**config.mk**
```make
export PLATFORM = ihp-sg13g2
export DESIGN_NAME = pll_phase_ctrl
export DESIGN_NICKNAME = d
export VERILOG_FILES = /design/src/rtl/pll_phase_ctrl.sv
export SDC_FILE = /design/constraint.sdc
export NUM_CORES = 1
export LEC_CHECK = 0
export BUFFER_PORTS_ARGS = -buffer_cell sg13g2_buf_2
export CORE_MARGIN = 20
export CORE_UTILIZATION = 60
export DETAILED_ROUTE_END_ITERATION = 6
export PLACE_DENSITY_LB_ADDON = 0.2
export SKIP_LAST_GASP = 1
export SYNTH_ARGS = -nofsm -noshare
export SYNTH_HDL_FRONTEND = slang
export SYNTH_SLANG_ARGS = --single-unit
```
**constraint.sdc**
```tcl
create_clock -name clkin -period 3.9 [get_ports clkin]
set_input_delay 0.975 -clock clkin [delete_from_list [all_inputs] [get_ports clkin]]
set_output_delay 0.975 -clock clkin [all_outputs]
set_load 0.1 [all_outputs]
```
**src/rtl/pll_phase_ctrl.sv**
```systemverilog
// ECP5 EHXPLLL sequencer: PLL reset, filtered lock supervision, system reset release, dynamic phase stepping.
// Optional build macro PLL_PHASE_CTRL_LOCK_TIMEOUT_EN re-resets the PLL when lock never arrives.
module pll_phase_ctrl #(
   parameter int RST_CYCLES   = 16,
   parameter int LOCK_STABLE  = 1024,
   parameter int LOCK_TIMEOUT = 65536,
   parameter int STEP_LOW     = 2,
   parameter int STEP_GAP     = 4,
   parameter int PHASE_W      = 4
) (
   input  logic               clkin,
   input  logic               rst,
   input  logic               locked,
   output logic               pll_rst,
   output logic               sys_rst,
   output logic [1:0]         phasesel,
   output logic               phasedir,
   output logic               phasestep,
   output logic               phaseloadreg,
   input  logic               req_valid,
   input  logic [1:0]         req_sel,
   input  logic               req_dir,
   input  logic [3:0]         req_count,
   output logic               req_ready,
   output logic               busy,
   output logic [PHASE_W-1:0] phase_pos
);

   typedef enum logic [2:0] {
      RESET_PLL = 3'd0,
      WAIT_LOCK = 3'd1,
      STABLE    = 3'd2,
      READY     = 3'd3,
      SETUP     = 3'd4,
      STEP_LO   = 3'd5,
      STEP_HI   = 3'd6
   } state_t;

   localparam int M1      = (RST_CYCLES > LOCK_STABLE) ? RST_CYCLES : LOCK_STABLE;
   localparam int M2      = (M1 > LOCK_TIMEOUT) ? M1 : LOCK_TIMEOUT;
   localparam int M3      = (M2 > STEP_LOW) ? M2 : STEP_LOW;
   localparam int CNT_MAX = (M3 > STEP_GAP) ? M3 : STEP_GAP;
   localparam int CNT_W   = $clog2(CNT_MAX + 1);

   state_t               state_q, state_d;
   logic [CNT_W-1:0]     cnt_q, cnt_d;
   logic [1:0]           sync_q, sync_d;
   logic                 pll_rst_q, pll_rst_d;
   logic                 sys_rst_q, sys_rst_d;
   logic                 phasestep_q, phasestep_d;
   logic                 phasedir_q, phasedir_d;
   logic [1:0]           phasesel_q, phasesel_d;
   logic                 req_ready_q, req_ready_d;
   logic                 busy_q, busy_d;
   logic                 pend_q, pend_d;
   logic [3:0]           rem_q, rem_d;
   logic [PHASE_W-1:0]   pos_q, pos_d;
   logic                 lock_s;

   assign lock_s = sync_q[1];

   always_comb begin
      state_d     = state_q;
      cnt_d       = cnt_q;
      sync_d      = {sync_q[0], locked};
      pll_rst_d   = pll_rst_q;
      sys_rst_d   = sys_rst_q;
      phasestep_d = phasestep_q;
      phasedir_d  = phasedir_q;
      phasesel_d  = phasesel_q;
      req_ready_d = req_ready_q;
      busy_d      = busy_q;
      pend_d      = pend_q;
      rem_d       = rem_q;
      pos_d       = pos_q;

      case (state_q)
         RESET_PLL: begin
            pll_rst_d = 1'b1;
            if (cnt_q == CNT_W'(RST_CYCLES - 1)) begin
               state_d   = WAIT_LOCK;
               cnt_d     = '0;
               pll_rst_d = 1'b0;
            end else begin
               cnt_d = cnt_q + 1'b1;
            end
         end
         WAIT_LOCK: begin
            if (lock_s) begin
               state_d = STABLE;
               cnt_d   = '0;
            end
`ifdef PLL_PHASE_CTRL_LOCK_TIMEOUT_EN
            else if (cnt_q == CNT_W'(LOCK_TIMEOUT - 1)) begin
               state_d   = RESET_PLL;
               cnt_d     = '0;
               pll_rst_d = 1'b1;
            end else begin
               cnt_d = cnt_q + 1'b1;
            end
`endif
         end
         STABLE: begin
            if (!lock_s) begin
               state_d = WAIT_LOCK;
               cnt_d   = '0;
            end else if (cnt_q == CNT_W'(LOCK_STABLE - 1)) begin
               state_d     = READY;
               cnt_d       = '0;
               sys_rst_d   = 1'b0;
               req_ready_d = 1'b1;
               busy_d      = 1'b0;
            end else begin
               cnt_d = cnt_q + 1'b1;
            end
         end
         default: begin
            // Lock loss while released drops any request; completed steps stay in pos_q.
            if (!lock_s) begin
               state_d     = WAIT_LOCK;
               cnt_d       = '0;
               sys_rst_d   = 1'b1;
               phasestep_d = 1'b1;
               req_ready_d = 1'b0;
               busy_d      = 1'b1;
               pend_d      = 1'b0;
               phasesel_d  = 2'b00;
               phasedir_d  = 1'b1;
            end else begin
               case (state_q)
                  READY: begin
                     if (pend_q) begin
                        pend_d  = 1'b0;
                        state_d = SETUP;
                     end else if (!req_ready_q) begin
                        req_ready_d = 1'b1;
                        phasesel_d  = 2'b00;
                        phasedir_d  = 1'b1;
                     end else if (req_valid) begin
                        phasesel_d  = req_sel;
                        phasedir_d  = req_dir;
                        rem_d       = req_count;
                        req_ready_d = 1'b0;
                        if (req_count != 4'd0) begin
                           pend_d = 1'b1;
                           busy_d = 1'b1;
                        end
                     end
                  end
                  SETUP: begin
                     state_d     = STEP_LO;
                     cnt_d       = '0;
                     phasestep_d = 1'b0;
                  end
                  STEP_LO: begin
                     if (cnt_q == CNT_W'(STEP_LOW - 1)) begin
                        state_d     = STEP_HI;
                        cnt_d       = '0;
                        phasestep_d = 1'b1;
                        rem_d       = rem_q - 4'd1;
                        if (phasesel_q == 2'b00) begin
                           pos_d = phasedir_q ? pos_q - PHASE_W'(1) : pos_q + PHASE_W'(1);
                        end
                     end else begin
                        cnt_d = cnt_q + 1'b1;
                     end
                  end
                  STEP_HI: begin
                     if (cnt_q == CNT_W'(STEP_GAP - 1)) begin
                        cnt_d = '0;
                        if (rem_q != 4'd0) begin
                           state_d     = STEP_LO;
                           phasestep_d = 1'b0;
                        end else begin
                           state_d     = READY;
                           req_ready_d = 1'b1;
                           busy_d      = 1'b0;
                           phasesel_d  = 2'b00;
                           phasedir_d  = 1'b1;
                        end
                     end else begin
                        cnt_d = cnt_q + 1'b1;
                     end
                  end
                  default: begin
                     state_d = RESET_PLL;
                     cnt_d   = '0;
                  end
               endcase
            end
         end
      endcase
   end

   always_ff @(posedge clkin) begin
      if (rst) begin
         state_q     <= RESET_PLL;
         cnt_q       <= '0;
         sync_q      <= 2'b00;
         pll_rst_q   <= 1'b1;
         sys_rst_q   <= 1'b1;
         phasestep_q <= 1'b1;
         phasedir_q  <= 1'b1;
         phasesel_q  <= 2'b00;
         req_ready_q <= 1'b0;
         busy_q      <= 1'b1;
         pend_q      <= 1'b0;
         rem_q       <= 4'd0;
         pos_q       <= '0;
      end else begin
         state_q     <= state_d;
         cnt_q       <= cnt_d;
         sync_q      <= sync_d;
         pll_rst_q   <= pll_rst_d;
         sys_rst_q   <= sys_rst_d;
         phasestep_q <= phasestep_d;
         phasedir_q  <= phasedir_d;
         phasesel_q  <= phasesel_d;
         req_ready_q <= req_ready_d;
         busy_q      <= busy_d;
         pend_q      <= pend_d;
         rem_q       <= rem_d;
         pos_q       <= pos_d;
      end
   end

   assign pll_rst      = pll_rst_q;
   assign sys_rst      = sys_rst_q;
   assign phasestep    = phasestep_q;
   assign phasedir     = phasedir_q;
   assign phasesel     = phasesel_q;
   assign phaseloadreg = 1'b1;
   assign req_ready    = req_ready_q;
   assign busy         = busy_q;
   assign phase_pos    = pos_q;

endmodule

```
==> flow_summary.toml, run 1 <==
[outcome]
status = "finished clean"

[min_path]
hp-class = "flip-flop to flip-flop"

[global_route]
grt_pass1_wl_microns = 12900
grt_start_max_net_pins = 9
grt-ovfl-total = 0
grt.total_usage_pct = 7.08
first_global_vias = 2195
antenna_found_initial = 0

[timing]
drv_fanout = 0
maxSlewViolCount = 0
postLayoutSetupSlackWorst_ps = 2200
maxSlewHeadroom_pct = 83.8
final.setup.tns_ps = 0
fin_crit_ps = 1700
fmax_mhz = 589
setup_viol = 0
finClkSkew_ps = 4.59
grt_setup_unrepaired = "no"
hold_ws_ps = 259
finalHoldViolCount = 0
worst_pin_slew_ps = 407
fin_crit_sh_pct = 43.5

[die]
pin_count = 24
core_area_sq_um = 7110
placementRows = 22
die_h_microns = 126
num_tap_cells = 0
start_util_pct = 62.6
die_width_microns = 126
die_area_sq_um = 15900

[power_and_ir_drop]
seqPwrFrac_pct = 66.7
leakage_nw = 149
vdd_drop_max_v = 0.00139
power_mw = 0.850
p_comb_share_pct = 12.8
p_clk_share_pct = 20.5
p_per_area_nw_per_um2 = 169
switching_share_pct = 20.1
p_int_mw = 0.679
p_sw_mw = 0.171

[routing]
wl_per_cell_microns = 20.5
vias_per_cell = 5.95
dr.pass1.iters = 4
first_iter_violations = 188
wl_microns = 7680
ant_nets = 0
route.detailed.drc = 0
route.vias.total = 2231

[clocking]
postCtsSetupBuffers = 0
clock_latency_ps = 230
path_clk_slew_ps = 40
htree_levels = 3
cts_buffers = 9
tritoncts = "done"
cts_root_buffer = "buf_4"
ctsLongestPathBuffers = 2
hold_buffers = 0
cts.sinks = 39
cts_resized = 0

[critical_path]
cp_slowest_stage_delay_ps = 250
cp_data_arrival_time_ps = 720
crit_path_end_kind = "primary output"
critPathLaunchType = "flip-flop"
required_ps = 2920
critPathBufInv = 1
crit_fanout = 6
cp_top_family = "flip-flops"
path_class = "flip-flop to primary output"
slowest_stage = "dfrbpq_1"
path_cells = "buf_2"

[logic_synthesis]
yosys.area.top_type = "dfrbpq_1"
synth_cell_type_count = 30
netlist_top_cells_area = "dfrbpq_1, nor2_1, a21oi_1, o21ai_1, nand2_1"
netlist_area_sq_um = 4450
synth_seq_cells = 39
yosysSeqAreaShare_pct = 43.0
synthCells = 306
avgSynthCellArea_sq_um = 14.5
ys_warn_count = 1
synth_top_area_share_pct = 43.0

[placement]
gp_congestion = 0.471
hpwl_microns = 6010
dp_cells = 365
dp_slack_ps = 2090
placed_area_sq_um = 4910
portBuffers = 22

[flow_run]
cap_violations = 0

[final_layout]
layout-drive-gt1-share_pct = 9.33
final_core_util_pct = 71.0
finalNetCount = 387
syn2layout_area_growth_pct = 13.4
diodes = 0
layoutNonFillerInstCount = 375
postLayoutCellArea_sq_um = 5040
nFillCells = 348
==> layout make-up <==
class                   instances  area, sq um  share of cell area [%]
clock inverters                 1         5.44                   0.108
repair buffers                 35          294                    5.83
multi-input cells             238         2340                    46.4
flip-flops and latches         39         1910                    37.9
clock buffers                   9          131                    2.59
tie cells                      40          290                    5.76
inverters                      13         70.8                    1.40
==> final timing paths <==
path,to,slack [ps],from,cells after the start
max,phase_pos[0],2200,phase_pos[0]$_SDFFE_PP0P_,1
min,sync_q[1]$_SDFF_PP0_,260,sync_q[0]$_SDFF_PP0_,1
max reg2reg,state_q[0]$_SDFFE_PP0P_,2220,cnt_q[4]$_SDFFE_PP0P_,6
min reg2reg,sync_q[1]$_SDFF_PP0_,260,sync_q[0]$_SDFF_PP0_,1
==> cell usage after synthesis <==
cell type	number
a21o_1	4
a21oi_1	25
a221oi_1	5
a22oi_1	3
and2_1	9
and3_1	3
and4_1	1
and4_2	1
buf_1	11
buf_2	4
dfrbpq_1	39
inv_1	13
mux2_1	4
mux2_2	1
nand2_1	28
nand2b_1	9
nand3_1	6
nand3b_1	6
nand4_1	7
nor2_1	42
nor2b_1	8
nor3_1	13
nor4_1	8
nor4_2	2
o21ai_1	24
or2_1	7
or3_1	2
tiehi	1
xnor2_1	9
xor2_1	11
==> routing by layer <==
layer | wire length (microns) | share of wire, % | up-vias | global-route usage [%]
Metal1 | - | - | 1181 | -
Metal2 | 4220 | 55 | 977 | 19.6
Metal3 | 3090 | 40 | 73 | 9.91
Metal4 | 375 | 4.9 | 0 | 0.120
Metal5 | 0 | 0 | - | 0
==> state kept, by name, summed over array words and instances, names as in the netlist <==
register / flops
pend_q: 1
phasedir: 1
rem_q: 4
sync_q: 2
pll_rst: 1
cnt_q: 17
req_ready: 1
phasesel: 2
sys_rst: 1
phasestep: 1
phase_pos: 4
busy: 1
state_q: 3
==> cell families (layout without fill, tap and decap cells) <==
family / Yosys count / in the layout / share of synthesized area [%]
simple gates: 152 / 152 / 30.5
compound gates: 61 / 61 / 13.5
mux: 5 / 5 / 2.08
other cells: 1 / 40 / 0.163
flops: 39 / 39 / 43.0
xor+xnor: 20 / 20 / 6.53
buf+inv: 28 / 58 / 4.20
==> cell usage in the layout (no fill, tap or decap), types with 2 or more instances in the layout <==
master,instances
nand4_1,7
a21oi_1,25
a21o_1,4
o21ai_1,24
nand3b_1,6
buf_4,9
a221oi_1,5
tiehi,40
dfrbpq_1,39
and3_1,3
mux2_1,4
and2_1,9
inv_1,14
nor3_1,13
a22oi_1,3
nand3_1,6
nor2_1,42
buf_1,13
or3_1,2
buf_2,22
nand2b_1,9
xor2_1,11
nor4_2,2
nor2b_1,8
or2_1,7
xnor2_1,9
nor4_1,8
nand2_1,28
==> worst reg2reg max path: cells and delay by family (launching register included) <==
| family | cells | stage delay, ps |
|---|---|---|
| DFF | 1 | 210 |
| AOI/OAI and AO/OA | 3 | 550 |
| and+or+nand+nor | 3 | 770 |
==> power groups by stage <==
stage | clock network [mW] | registers [mW] | logic [mW]
after detailed placement | 0 | 0.574 | 0.106
after global routing | 0.194 | 0.569 | 0.120
after CTS | 0.179 | 0.567 | 0.106
after floorplan | 0 | 0.572 | 0.0823
final | 0.174 | 0.567 | 0.109
after global placement | 0 | 0.573 | 0.104
(Power assumes the default switching activity.)
==> run 2: changes to the inputs <==
- ABC_AREA: default -> 1
- CORE_UTILIZATION: 60 -> 54
- clock period: 3.9 -> 1.36 ns (I/O delays scaled with it)
==> flow_summary.toml, run 2 <==
[power_and_ir_drop]
switching_share_pct = 24.7
p_sw_mw = 0.675
seqPwrFrac_pct = 62.0
p_int_mw = 2.05
leakage_nw = 187
vdd_drop_max_v = 0.00656
p_per_area_nw_per_um2 = 536
p_clk_share_pct = 18.1
p_comb_share_pct = 19.9

[placement]
hpwl_microns = 5970
dp_slack_ps = 49.2
portBuffers = 22
gp_congestion = 0.492
dp_cells = 387

[timing]
maxSlewViolCount = 0
drv_fanout = 0
fin_crit_sh_pct = 96.6
fin_crit_ps = 1310
finClkSkew_ps = 4.02
maxSlewHeadroom_pct = 89.0
setup_viol = 0
postLayoutSetupSlackWorst_ps = 45.6
fmax_mhz = 761
finalHoldViolCount = 0
final.setup.tns_ps = 0
worst_pin_slew_ps = 277
grt_setup_unrepaired = "yes"

[routing]
dr_wl_metal3_microns = 3400
wl_metal2_microns = 4080
route.vias.total = 2268
dr.pass1.iters = 4
vias_per_cell = 5.59
ant_nets = 0
route.detailed.drc = 0
wl_metal4_microns = 233
wl_microns = 7710
first_iter_violations = 109
wl_per_cell_microns = 19.0

[flow_run]
cap_violations = 0

[global_route]
antenna_found_initial = 0
first_global_vias = 2275
grt-ovfl-total = 0
grtUsagemetal3_pct = 10.0
grt_use_metal4_pct = 0
grt_start_max_net_pins = 9
grt_pass1_wl_microns = 12500
top_usage_layer = "Metal2"
grt_use_metal2_pct = 16.5
grt.total_usage_pct = 6.41

[final_layout]
final_cell_mix = "nand2_1, tiehi, nor2_1, dfrbpq_1, inv_1"
layoutNonFillerInstCount = 406
syn2layout_area_growth_pct = 16.0
largest_register_ffs = 17
finalNetCount = 418
ff_latch_area_sq_um = 1910
nFillCells = 425
final_core_util_pct = 65.2
layout-drive-gt1-share_pct = 18.5
regMostFlops = "cnt_q"
final_common_cell = "nand2_1"
diodes = 0
multi_input_area_sq_um = 2170

[min_path]
holdPathEnd = "sync_q[1]$_SDFF_PP0_"
hp-class = "flip-flop to flip-flop"
min-delay-start = "sync_q[0]$_SDFF_PP0_"
whs_path_depth = 1

[critical_path]
cp_slowest_stage_delay_ps = 200
r2r_setup_slack_ps = 50
cp_data_arrival_time_ps = 1420
critPathLaunchType = "flip-flop"
worstReg2RegEnd = "phasesel[0]$_SDFFE_PP0P_"
crit_path_end_kind = "flip-flop"
r2r_cells = 10
path_common_cell = "nor2_1"
path_cells = "nor2_1, nand3_1, nor2_1, nand3_1, nand2_2, inv_2, nor2_2, nand2_2, a21oi_1, nor2_1"
crit_fanout = 5
r2r-start = "cnt_q[4]$_SDFFE_PP0P_"
slowest_stage = "dfrbpq_1"
required_ps = 1470
path_class = "flip-flop to flip-flop"

[logic_synthesis]
yosys.area.top_type = "dfrbpq_1"
avgSynthCellArea_sq_um = 13.7
netlist_area_sq_um = 4390
synth_top_area_share_pct = 43.5
synth_cell_type_count = 33
netlist_top_cells_area = "dfrbpq_1, nand2_1, nor2_1, a21oi_1, nor3_1"
yosysSeqAreaShare_pct = 43.5
ys_top_cells_by_count = "nand2_1, dfrbpq_1, nor2_1"
dominantRegCellSynth = "dfrbpq_1"
ys_warn_count = 1
synthCells = 321
synth_most_common_cell = "nand2_1"
synth_seq_cells = 39

[die]
die_area_sq_um = 16900
die_h_microns = 130
placementRows = 23
start_util_pct = 56.3
die_width_microns = 130
num_tap_cells = 0
core_area_sq_um = 7800
pin_count = 24

[clocking]
cts.sinks = 39
cts_buffers = 9
clock_latency_ps = 230
htree_levels = 3
path_clk_slew_ps = 40
cts_root_buffer = "buf_4"
tritoncts = "done"
ctsLongestPathBuffers = 2

[outcome]
status = "finished clean"
run 2: cell types whose count changed after synthesis, moves of 6 or more:
cell	delta
nand2_1	+24
xor2_1	-9
o21ai_1	-8
inv_2	+7
inv_1	+14
nand2_2	+13
nor2_2	+11
buf_1	-8
or2_1	-6
nand3_1	+11
run 2: critical path, delay by kind of cell (launching register included):
family | cells | cell delay (ps)
compound gates | 1 | 100
simple gates | 8 | 850
flops | 1 | 200
buf+inv | 1 | 40
run 2: power by group through the flow:
stage / sequential, mW / combinational (mW) / clock (mW)
5_1_grt: 1.70 / 0.587 / 0.549
4_1_cts: 1.69 / 0.520 / 0.510
3_5_place_dp: 1.70 / 0.518 / 0
2_1_floorplan: 1.81 / 0.306 / 0
3_3_place_gp: 1.70 / 0.512 / 0
6_report: 1.69 / 0.544 / 0.493
run 2: metal layers:
metal   up-vias  part of all wire, %
Metal1     1210                    -
Metal4        0                  3.0
Metal5        -                    0
Metal3       65                   44
Metal2      993                   53
run 2: cell type report:
cell class | count | share of cell area (%)
inverters | 37 | 4.53
multi-input cells | 237 | 42.6
repair buffers | 43 | 6.95
flip-flops and latches | 39 | 37.6
clock inverters | 1 | 0.107
clock buffers | 9 | 2.57
tie cells | 40 | 5.70
run 2: logic make-up (layout without fill, tap and decap cells):
kind of cell           after synthesis  after routing  share of synthesized area [%]
XOR/XNOR                             7              7                           2.31
AO/OA/AOI/OAI                       48             48                           10.5
other                                1             40                          0.165
flip-flops                          39             39                           43.5
AND/OR/NAND/NOR                    182            182                           36.3
buffers and inverters               44             90                           7.15
run 2: what timing repair did:
| action | CTS | global route |
|---|---|---|
| setup endpoints to repair | 0 | 23 |
| resized for setup | 0 | 4 |
| hold buffers | 0 | 0 |
| setup buffers | 0 | 9 |
run 2: worst max path at each step:
stage	startpoint	to	slack [ps]	depth (start not counted)
6_report	cnt_q[4]$_SDFFE_PP0P_	phasesel[0]$_SDFFE_PP0P_	50	10
5_1_grt	cnt_q[4]$_SDFFE_PP0P_	phasesel[1]$_SDFFE_PP0P_	-50	10
4_1_cts	state_q[1]$_SDFFE_PP0P_	phasesel[1]$_SDFFE_PP0P_	30	11
3_5_place_dp	state_q[1]$_SDFFE_PP0P_	cnt_q[14]$_SDFFE_PP0P_	50	9
3_3_place_gp	state_q[1]$_SDFFE_PP0P_	cnt_q[14]$_SDFFE_PP0P_	90	9
2_1_floorplan	phasedir$_SDFFE_PP1P_	phase_pos[3]$_SDFFE_PP0P_	60	6
run 2: through the flow:
stage,hold WS [ps],power (mW),cell area (sq um)
finish,261,2.73,5090
global placement,250,2.22,4880
floorplan,246,2.11,4670
CTS,258,2.71,5010
global route,247,2.83,5090
detailed placement,252,2.22,4880
==> run 3: changes to the inputs <==
- BUFFER_PORTS_ARGS: -buffer_cell sg13g2_buf_2 -> default
- CORE_UTILIZATION: 54 -> 57
- DONT_BUFFER_PORTS: default -> 1
- SLEW_MARGIN: default -> 10
==> flow_summary.toml, run 3 (synthesized netlist as in run 2, its figures left out) <==
[outcome]
status = "finished clean"

[timing]
finClkSkew_ps = 5.85
maxSlewViolCount = 0
fin_crit_ps = 1280
fin_crit_sh_pct = 94.3
grt_setup_unrepaired = "yes"
setup_viol = 0
postLayoutSetupSlackWorst_ps = 77.4
drv_fanout = 0
fmax_mhz = 780
worst_pin_slew_ps = 450
finalHoldViolCount = 0
maxSlewHeadroom_pct = 82.1

[placement]
placed_area_sq_um = 4710
dp_slack_ps = 38.6
gp_congestion = 0.472
hpwl_microns = 5730
portBuffers = 0

[die]
die_area_sq_um = 16300
num_tap_cells = 0
pin_count = 24
placementRows = 22
die_h_microns = 128
core_area_sq_um = 7260
start_util_pct = 60.4
die_width_microns = 128

[power_and_ir_drop]
p_sw_mw = 0.667
switching_share_pct = 24.7
p_comb_share_pct = 16.2
p_clk_share_pct = 18.4
vdd_drop_max_v = 0.00762
p_per_area_nw_per_um2 = 547
p_int_mw = 2.04
leakage_nw = 164
seqPwrFrac_pct = 65.4

[critical_path]
critPathBufInv = 2
cp_top_family = "simple AND/OR/NAND/NOR gates"
crit_path_end_kind = "flip-flop"
required_ps = 1460
cp_slowest_stage_delay_ps = 200
path_class = "flip-flop to flip-flop"
crit_fanout = 5
cp_data_arrival_time_ps = 1380
path_cells = "nor2_1, nand3_1, nor2_1, nand3_1, nand2_2, inv_2, nor2_2, buf_1, a21oi_1, nor3_1"
critPathLaunchType = "flip-flop"
slowest_stage = "dfrbpq_2"

[min_path]
hp-class = "input pin to flip-flop"

[routing]
route.detailed.drc = 0
wl_microns = 7430
route.vias.total = 2151
first_iter_violations = 112
vias_per_cell = 5.53
ant_nets = 0
wl_per_cell_microns = 19.1
dr.pass1.iters = 4

[clocking]
path_clk_slew_ps = 40
cts_root_buffer = "buf_4"
cts_buffers = 9
clock_latency_ps = 230
htree_levels = 3
ctsLongestPathBuffers = 2
tritoncts = "done"
cts.sinks = 39

[final_layout]
final_common_cell = "nand2_1"
ff_latch_area_sq_um = 1920
layout-drive-gt1-share_pct = 15.7
postLayoutCellArea_sq_um = 4940
diodes = 0
multi_input_area_sq_um = 2170
regMostFlops = "cnt_q"
finalNetCount = 401
nFillCells = 377
largest_register_ffs = 17
final_cell_mix = "nand2_1, tiehi, nor2_1, dfrbpq_1, inv_1"
syn2layout_area_growth_pct = 12.6

[global_route]
grt_start_max_net_pins = 18
first_global_vias = 2223
antenna_found_initial = 0
grt.total_usage_pct = 6.57
grt-ovfl-total = 0
grt_pass1_wl_microns = 12000

[flow_run]
cap_violations = 0
==> run 3: layout make-up <==
| type | instances | area share (%) |
|---|---|---|
| inverter | 37 | 4.70 |
| sequential | 39 | 38.8 |
| multi-input combinational | 237 | 43.8 |
| clock inverter | 1 | 0.110 |
| tie | 40 | 5.87 |
| timing repair buffer | 26 | 4.07 |
| clock buffer | 9 | 2.64 |
==> run 3: per-layer routing <==
metal / global-route usage, % / vias to the layer above / wire length [microns] / part of all wire (%)
Metal1: - / 1174 / - / -
Metal3: 11.1 / 54 / 3370 / 45
Metal4: 0.352 / 6 / 257 / 3.5
Metal5: 0 / - / 9 / 0.12
Metal2: 15.3 / 917 / 3790 / 51
==> run 3: power by group through the flow <==
stage	clock network, mW	logic [mW]	registers [mW]
floorplan	0	0.306	1.81
global placement	0	0.402	1.78
detailed placement	0	0.411	1.78
CTS	0.518	0.415	1.76
global route	0.559	0.480	1.77
finish	0.497	0.439	1.77
==> run 3: timing repair <==
| item | in CTS | in global routing |
|---|---|---|
| gates resized for setup | 0 | 7 |
| hold buffers | 0 | 0 |
| setup endpoints to repair | 0 | 28 |
| setup buffers | 0 | 10 |
| endpoints found under the hold margin | 0 | 0 |
==> run 3: worst paths after layout <==
check | start | to | slack, ps | depth (start not counted)
setup / recovery | cnt_q[4]$_SDFFE_PP0P_ | phasesel[1]$_SDFFE_PP0P_ | 80 | 10
setup reg to reg | cnt_q[4]$_SDFFE_PP0P_ | phasesel[1]$_SDFFE_PP0P_ | 80 | 10
hold reg to reg | sync_q[0]$_SDFF_PP0_ | sync_q[1]$_SDFF_PP0_ | 250 | 1
hold / removal | rst | sync_q[1]$_SDFF_PP0_ | 160 | 1
==> run 3: metrics by stage <==
step	utilization, %	setup TNS [ps]	std cells	hold slack, ps	power, mW
CTS	66.8	0	379	159	2.70
detailed placement	64.9	0	369	250	2.20
global placement	64.9	0	369	247	2.18
floorplan	-	0	360	246	2.11
global route	68.0	-191	389	146	2.81
finish	68.0	0	389	160	2.70
